--- src/rtl/keypad_key_buffer.sv ---
// Key-code FIFO between the keypad scanner interrupt and the MCU IN port.
// Define KEYBUF_INT_PULSE_EN for a one-cycle INTR pulse per accepted key; otherwise INTR is a level (~EMPTY).
module keypad_key_buffer #(
    parameter int DEPTH = 4,
    parameter int AW    = 2
) (
    input  logic       CLK,
    input  logic       RST_N,
    input  logic [3:0] KEY_CODE,
    input  logic       KEY_STROBE,
    input  logic       RD_EN,
    input  logic       CLR,
    output logic [7:0] DATA_OUT,
    output logic       INTR,
    output logic       EMPTY,
    output logic       FULL,
    output logic       OVERFLOW
);

    localparam logic [AW:0] FULL_CNT = (AW+1)'(DEPTH);

    logic [3:0]    mem_q [DEPTH];
    logic [3:0]    mem_d [DEPTH];
    logic [AW-1:0] wr_ptr_q, wr_ptr_d;
    logic [AW-1:0] rd_ptr_q, rd_ptr_d;
    logic [AW:0]   count_q, count_d;
    logic          strobe_q;
    logic          overflow_q, overflow_d;
    logic          push_req, push_ok, pop_ok;

    assign EMPTY    = (count_q == '0);
    assign FULL     = (count_q == FULL_CNT);
    assign OVERFLOW = overflow_q;
    assign DATA_OUT = {~EMPTY, overflow_q, 2'b00, EMPTY ? 4'h0 : mem_q[rd_ptr_q]};

    assign push_req = KEY_STROBE & ~strobe_q;
    assign pop_ok   = RD_EN & ~EMPTY;
    // A pop in the same cycle frees the slot a full-FIFO push needs.
    assign push_ok  = push_req & (~FULL | pop_ok);

    always_comb begin
        mem_d      = mem_q;
        wr_ptr_d   = wr_ptr_q;
        rd_ptr_d   = rd_ptr_q;
        count_d    = count_q;
        overflow_d = overflow_q;
        if (CLR) begin
            wr_ptr_d   = '0;
            rd_ptr_d   = '0;
            count_d    = '0;
            overflow_d = 1'b0;
        end else begin
            if (push_ok) begin
                mem_d[wr_ptr_q] = KEY_CODE;
                wr_ptr_d        = wr_ptr_q + AW'(1);
            end
            if (pop_ok) begin
                rd_ptr_d = rd_ptr_q + AW'(1);
            end
            if (push_ok && !pop_ok) begin
                count_d = count_q + (AW+1)'(1);
            end else if (pop_ok && !push_ok) begin
                count_d = count_q - (AW+1)'(1);
            end
            if (push_req && !push_ok) begin
                overflow_d = 1'b1;
            end
        end
    end

    always_ff @(posedge CLK or negedge RST_N) begin
        if (!RST_N) begin
            for (int i = 0; i < DEPTH; i++) begin
                mem_q[i] <= 4'h0;
            end
            wr_ptr_q   <= '0;
            rd_ptr_q   <= '0;
            count_q    <= '0;
            strobe_q   <= 1'b0;
            overflow_q <= 1'b0;
        end else begin
            mem_q      <= mem_d;
            wr_ptr_q   <= wr_ptr_d;
            rd_ptr_q   <= rd_ptr_d;
            count_q    <= count_d;
            strobe_q   <= KEY_STROBE;
            overflow_q <= overflow_d;
        end
    end

`ifdef KEYBUF_INT_PULSE_EN
    logic intr_q, intr_d;

    assign intr_d = push_ok & ~CLR;
    assign INTR   = intr_q;

    always_ff @(posedge CLK or negedge RST_N) begin
        if (!RST_N) begin
            intr_q <= 1'b0;
        end else begin
            intr_q <= intr_d;
        end
    end
`else
    assign INTR = ~EMPTY;
`endif

endmodule

--- config.mk ---
export PLATFORM = ihp-sg13g2
export DESIGN_NAME = keypad_key_buffer
export DESIGN_NICKNAME = d
export VERILOG_FILES = /design/src/rtl/keypad_key_buffer.sv
export SDC_FILE = /design/constraint.sdc
export NUM_CORES = 1
export LEC_CHECK = 0
export BUFFER_PORTS_ARGS = -buffer_cell sg13g2_buf_2
export CAP_MARGIN = 20
export CORE_AREA = 20 20 97 100
export DETAILED_ROUTE_END_ITERATION = 10
export DIE_AREA = 0 0 117 120
export PLACE_DENSITY = 0.61
export SLEW_MARGIN = 20
export SYNTH_ARGS = -nofsm -noshare
export SYNTH_HDL_FRONTEND = slang
export SYNTH_SLANG_ARGS = --single-unit
--- constraint.sdc ---
create_clock -name CLK -period 1.18 [get_ports CLK]
set_clock_uncertainty 0.1 [all_clocks]
set_input_delay 0.236 -clock CLK [delete_from_list [all_inputs] [get_ports CLK]]
set_output_delay 0.236 -clock CLK [all_outputs]
set_load 0.01 [all_outputs]
==> out/results.tsv, run 1 <==
metric	value	unit
routed len/inst	26.2	microns
Tot Pwr	0.00189	W
Metal4 wire len	22	microns
Hold Crit Endpoint	strobe_q	
max-fanout violation count	0	
final wirelength	3880	microns
Hold WC Path Type	primary input to flop	
normalized max-slew margin	91.5	%
Die Ht	120	microns
Nets	156	
final-report setup violation count	4	
worst slew pin tran	213	ps
Static Leak	206	nW
RR Startpoint	count_q[2]	
multi-input logic area	978	sq um
Seq/Total Area, Yosys	53.2	%
hold_sp	KEY_STROBE	
post-synthesis simple-gate area fraction	14.6	%
Pint	0.00158	W
CTS root buf	buf_4	
Initial Utilization	39.7	%
hold path cells	2	
CTS H-Tree Depth	2	
post-layout min period	1210	ps
worst vdd ir	3.99	mV
Seq pwr share	70.4	%
GRT Util Overall	4.08	%
Crit Path Category	flop to output pin	
TritonCTS Sinks	25	
Vias per Instance	6.15	
Sw Share	16.5	%
first-pass GRT wire length	6240	microns
CP Data Required Time	840	ps
r2r endpoint	mem_q[11]	
failing checks	setup timing	
yosys warns	1	
Yosys top cell by area	dfrbpq_1	
Net Switching	0.000313	W
Overflow after GRT	0	
Tap Cells	0	
Die Area	0.0140	sq mm
synthesized cell area	0.00230	sq mm
CTS tree	built	
mux contribution to synthesized area	19.2	%
end-of-flow core utilization	46.6	%
drt drc	0	
fmax	824	MHz
DR pass1 iterations	4	
# diodes	0	
largest net degree at the start of global routing	9	
Mapped Cells	108	
main combinational cell family by area after synthesis	multiplexers	
row count	20	
crit path max fanout	5	
syn avg cell area	21.3	sq um
WL Metal2	2090	microns
RD Place Congestion	0.478	
Max Cap Viol	0	
Syn-to-layout area delta	17.5	%
RSZ-0062 raised after global routing	yes	
Final Hold Viols	0	
Initial DRC Count	54	
# IOs	21	
CTS buffer count	5	
Slew Limit Fails	0	
Comb pwr share	10.9	%
crit share post-route	103	%
Worst-path clk slew	50	ps
DR WL Metal3	1770	microns
crit path launch type	flop	
# hold bufs at CTS	0	
fraction of layout cells with a size suffix above 1	27.0	%
Yosys cell types	28	
TNS Setup	-123	ps
clock latency on the worst-skew pair	200	ps
I/O Buffers	18	
antenna violations before repair	0	
hpwl dp	2870	microns
clock buffer depth	2	
register bit total from synthesis	25	
Power per Cell Area	700	mW/mm^2
Worst R2R Setup Slack	80	ps
status	finished with violations	
core area	0.00581	sq mm
via count	910	
crit path capture type	output pin	
vias in the first global route	1013	
Reg2Reg Depth	5	
Die Span X	117	microns
post-route antenna net violation count	0	
post-synthesis xor/xnor area fraction	1.89	%
Synth area leaders	dfrbpq_1 (53%), mux2_1 (13%), mux4_1 (6.6%), nor4_2 (2.8%), a21oi_1 (2.8%)	
final setup margin	-33.6	ps
arrival time at the worst endpoint	880	ps
Filler cells	353	
clock network power share	18.7	%
compound-cell area share of the yosys netlist	6.30	%
register area	0.00123	sq mm
top cell type's share of synthesized area	53.2	%
metal layers:
metal	up-vias	global-route usage, %	part of all wire, %
Metal1	478	-	-
Metal3	9	6.68	46
Metal4	0	0	0.57
Metal5	-	0	0
Metal2	423	10.1	54
worst max path at each step:
stage,slack (ps),from,cells after the start,end
after floorplan,60,RD_EN,5,mem_q[12]
after global placement,20,RD_EN,7,count_q[1]
after detailed placement,-30,RD_EN,7,count_q[1]
after CTS,-50,rd_ptr_q[0],3,DATA_OUT[2]
after global routing,-90,rd_ptr_q[0],3,DATA_OUT[2]
final,-30,rd_ptr_q[0],3,DATA_OUT[2]
kinds of logic (layout without fill, tap and decap cells):
group | count (synthesis) | after routing
xor gates and xnor gates | 3 | 3
other | 1 | 2
and+or+nand+nor | 33 | 33
buffers and inverters | 12 | 51
AOI/OAI and AO/OA | 14 | 14
DFF | 25 | 25
muxes | 20 | 20
stage by stage:
stage	worst slack (ps)	cells	instance area (sq um)	hold WS (ps)
after floorplan	63.9	109	2310	168
after global placement	22.7	135	2560	197
after detailed placement	-28.4	135	2560	193
after CTS	-47.2	145	2680	96.4
after global routing	-88.9	148	2710	99.3
final	-33.6	148	2710	98.8
worst max-delay path, cell delays in order, from the launching register on:
cell      delay [ps]
dfrbpq_2         270
mux4_1           250
and2_1            80
buf_2             80
power by group through the flow:
stage / Clock (W) / Sequential [W] / Combinational [W]
2_1_floorplan: 0 / 0.00133 / 0.000143
6_report: 0.000355 / 0.00133 / 0.000206
5_1_grt: 0.000399 / 0.00134 / 0.000226
3_5_place_dp: 0 / 0.00135 / 0.000199
4_1_cts: 0.000366 / 0.00133 / 0.000204
3_3_place_gp: 0 / 0.00134 / 0.000195
cells in the final DEF, fill, tap and decap left out, drive strengths merged:
master,instances
o21ai,2
buf,44
nor2,8
xor2,2
nor4,4
a21o,2
mux2,16
inv,7
a221oi,1
a22oi,2
and2,6
or4,1
nand2,2
tielo,2
nand3,2
nor2b,5
nand2b,2
dfrbpq,25
nor3,2
mux4,4
and3,1
a21oi,7
xnor2,1
flip-flops by register name, summed over array words and instances, names as in the netlist:
| register | count |
|---|---|
| wr_ptr_q | 2 |
| OVERFLOW | 1 |
| count_q | 3 |
| strobe_q | 1 |
| mem_q | 16 |
| rd_ptr_q | 2 |
final cells by class:
type / count / share of cell area [%]
clock buffers: 5 / 2.68
inverters: 4 / 0.872
flip-flops and latches: 25 / 45.5
clock inverters: 3 / 0.604
multi-input cells: 70 / 36.2
repair buffers: 39 / 13.7
tie cells: 2 / 0.537
Yosys cell counts:
master	count
nor4_2	3
o21ai_1	2
inv_1	4
mux2_1	16
a21oi_1	7
nor3_1	2
or4_1	1
nand2b_2	1
nand3_1	2
nand2_1	2
nor2b_1	5
a21o_2	1
and2_1	6
buf_8	1
dfrbpq_1	25
xnor2_1	1
tielo	1
mux4_1	4
a22oi_1	2
buf_1	6
buf_4	1
and3_1	1
xor2_1	2
nor2_1	8
nand2b_1	1
a221oi_1	1
nor4_1	1
a21o_1	1
what timing repair did:
action                                  4_1_cts  5_1_grt
gates resized for setup                       5        2
endpoints found under the setup margin        7        5
setup buffers                                 2        3
Note: power is estimated with default switching activity, not from simulation.
==> run 2: changes to the inputs <==
--- a/config.mk
+++ b/config.mk
@@ -7,10 +7,10 @@
 export LEC_CHECK = 0
 export BUFFER_PORTS_ARGS = -buffer_cell sg13g2_buf_2
 export CAP_MARGIN = 20
-export CORE_AREA = 20 20 97 100
+export CORE_AREA = 18 18 85 88
 export DETAILED_ROUTE_END_ITERATION = 10
-export DIE_AREA = 0 0 117 120
-export PLACE_DENSITY = 0.61
+export DIE_AREA = 0 0 103 106
+export PLACE_DENSITY = 0.77
 export SLEW_MARGIN = 20
 export SYNTH_ARGS = -nofsm -noshare
 export SYNTH_HDL_FRONTEND = slang
==> run 2 against run 1 <==
  * The run still ends with setup timing unresolved
  * Non-clock buffer count increased by 1
  * Via count increased by 0.55%
  * Utilization increased by 12 points
  * Sequential cell count unchanged
  * Design area decreased by 1.8%
  * Critical path depth unchanged
  * Sequential share of layout area increased by 0.84 points
  * Register-to-register slack about the same
  * Die area decreased by 22%
  * Hold slack improved by 16 ps
  * Critical path type unchanged
  * Critical endpoint unchanged
  * Largest power group unchanged
  * Highest routed layer unchanged
==> out/results.tsv, run 2 (synthesized netlist as in run 1, its figures left out) <==
metric	value	unit	change
Final Hold Viols	0		unchanged
multi-input logic area	974	sq um	-0.37%
Syn-to-layout area delta	15.4	%	
CP Data Required Time	840	ps	about the same
via count	915		+0.55%
Die Ht	106	microns	-12%
Tap Cells	0		unchanged
status	finished with violations		
commonest non-fill, non-tap cell in the layout	buf_2		
r2r endpoint	mem_q[8]		
final wirelength	3750	microns	-3.2%
hold_sp	CLR		
CP cell instances	mux4_1, and2_1, buf_2		
core area	0.00454	sq mm	-22%
hpwl dp	2800	microns	-2.4%
post-layout min period	1250	ps	+37.8 ps
crit path max fanout	5		unchanged
end-of-flow core utilization	58.5	%	+12 points
Die Span X	103	microns	-12%
CTS buffer count	5		unchanged
CTS tree	built		
Max Cap Viol	0		unchanged
Hold Crit Endpoint	wr_ptr_q[0]		
row count	18		-10%
Die Area	0.0109	sq mm	-22%
Vias per Instance	6.14		-0.13%
TritonCTS Sinks	25		unchanged
Nets	157		+0.64%
Overflow after GRT	0		unchanged
CTS root buf	buf_2		
vias in the first global route	965		-4.7%
crit share post-route	106	%	+3.2 points
# diodes	0		unchanged
max-fanout violation count	0		unchanged
RD Place Congestion	0.470		-1.7%
crit path capture type	output pin		
clock buffer depth	2		unchanged
Top Registers	mem_q: 16 flops, count_q: 3 flops		
Worst-path clk slew	80	ps	+30 ps
post-route antenna net violation count	0		unchanged
normalized max-slew margin	91.3	%	-0.23 points
most frequent cells in the layout	buf_2 (25), dfrbpq_1 (22), buf_1 (18), mux2_1 (16), nor2_1 (8)		
Static Leak	131	nW	-36%
fmax	799	MHz	-3.0%
worst slew pin tran	219	ps	+5.84 ps
final-report setup violation count	4		unchanged
hold slack	115	ps	+15.8 ps
RSZ-0062 raised after global routing	yes		
WL Metal2	2050	microns	-1.7%
antenna violations before repair	0		unchanged
DR WL Metal3	1550	microns	-12%
Finished Layout Cells	149		+0.68%
fraction of layout cells with a size suffix above 1	24.2	%	-2.9 points
final setup margin	-71.3	ps	-37.8 ps
Tot Pwr	0.00180	W	-4.8%
drt drc	0		unchanged
Power per Cell Area	679	mW/mm^2	-3.0%
largest net degree at the start of global routing	9		unchanged
Slew Limit Fails	0		unchanged
Initial DRC Count	60		+11%
Largest Register	mem_q		
Initial Utilization	50.7	%	+11 points
CTS H-Tree Depth	2		unchanged
Crit Path Category	flop to output pin		
I/O Buffers	18		unchanged
RR Startpoint	count_q[2]		
first-pass GRT wire length	5950	microns	-4.7%
# IOs	21		unchanged
failing checks	setup timing		
max FFs per register	16		unchanged
Worst R2R Setup Slack	70	ps	about the same
placed insts	133		-1.5%
DR pass1 iterations	4		unchanged
hold path cells	2		unchanged
Metal4 wire len	150	microns	+580%
arrival time at the worst endpoint	920	ps	+40 ps
CP max stage cell	dfrbpq_2		
worst vdd ir	3.00	mV	-25%
Reg2Reg Depth	5		unchanged
routed len/inst	25.2	microns	-3.9%
Hold WC Path Type	primary input to flop		
clock latency on the worst-skew pair	210	ps	about the same
max incr delay on CP	280	ps	about the same
register area	0.00123	sq mm	unchanged
crit path launch type	flop		
Filler cells	241		-32%
GRT Util Overall	5.09	%	+1.0 points
## run 2: final cells by class
| class | count | area share, % |
|---|---|---|
| Clock buffer | 5 | 1.71 |
| Clock inverter | 3 | 0.615 |
| Multi-Input combinational cell | 70 | 36.7 |
| Timing Repair Buffer | 40 | 13.3 |
| Sequential cell | 25 | 46.3 |
| Inverter | 4 | 0.888 |
| Tie cell | 2 | 0.546 |
## run 2: where the power goes
group / internal (W) / switching [W]
Combinational: 0.000126 / 0.0000777
Clock: 0.0000929 / 0.000179
Sequential: 0.00128 / 0.0000475
## run 2: repair_timing
| action | in CTS | in global routing |
|---|---|---|
| endpoints found under the hold margin | 0 | 1 |
| hold buffers | 0 | 1 |
| setup endpoints to repair | 7 | 6 |
| pin swaps | 0 | 0 |
| gates resized for setup | 6 | 0 |
| setup buffers | 1 | 6 |
## run 2: metrics by stage
stage                     worst slack [ps]  setup TNS (ps)  cell area (sq um)
final                                -71.3            -234               2660
after global placement                25.5               0               2510
after floorplan                       63.9               0               2310
after CTS                            -79.3            -269               2600
after detailed placement              20.7               0               2510
after global routing                  -137            -543               2660
## run 2: critical path: cells and delay by family (launching register included)
kind / cells / cell delay (ps)
buf+inv: 1 / 80
flops: 1 / 280
mux: 1 / 260
simple gates: 1 / 80
## run 2: how the worst max path moves through the flow
stage,startpoint,to,slack [ps],depth (start not counted)
floorplan,RD_EN,mem_q[12],60,5
global placement,KEY_STROBE,mem_q[9],30,6
finish,rd_ptr_q[0],DATA_OUT[2],-70,3
global route,rd_ptr_q[0],DATA_OUT[2],-140,3
detailed placement,KEY_STROBE,mem_q[8],20,6
CTS,rd_ptr_q[0],DATA_OUT[2],-80,3
## run 2: layer usage
layer,GRT usage [%],vias to the layer above,part of all wire [%]
Metal1,-,481,-
Metal2,13.7,411,55
Metal3,7.35,23,41
Metal4,0.327,0,4.0
Metal5,0,-,0
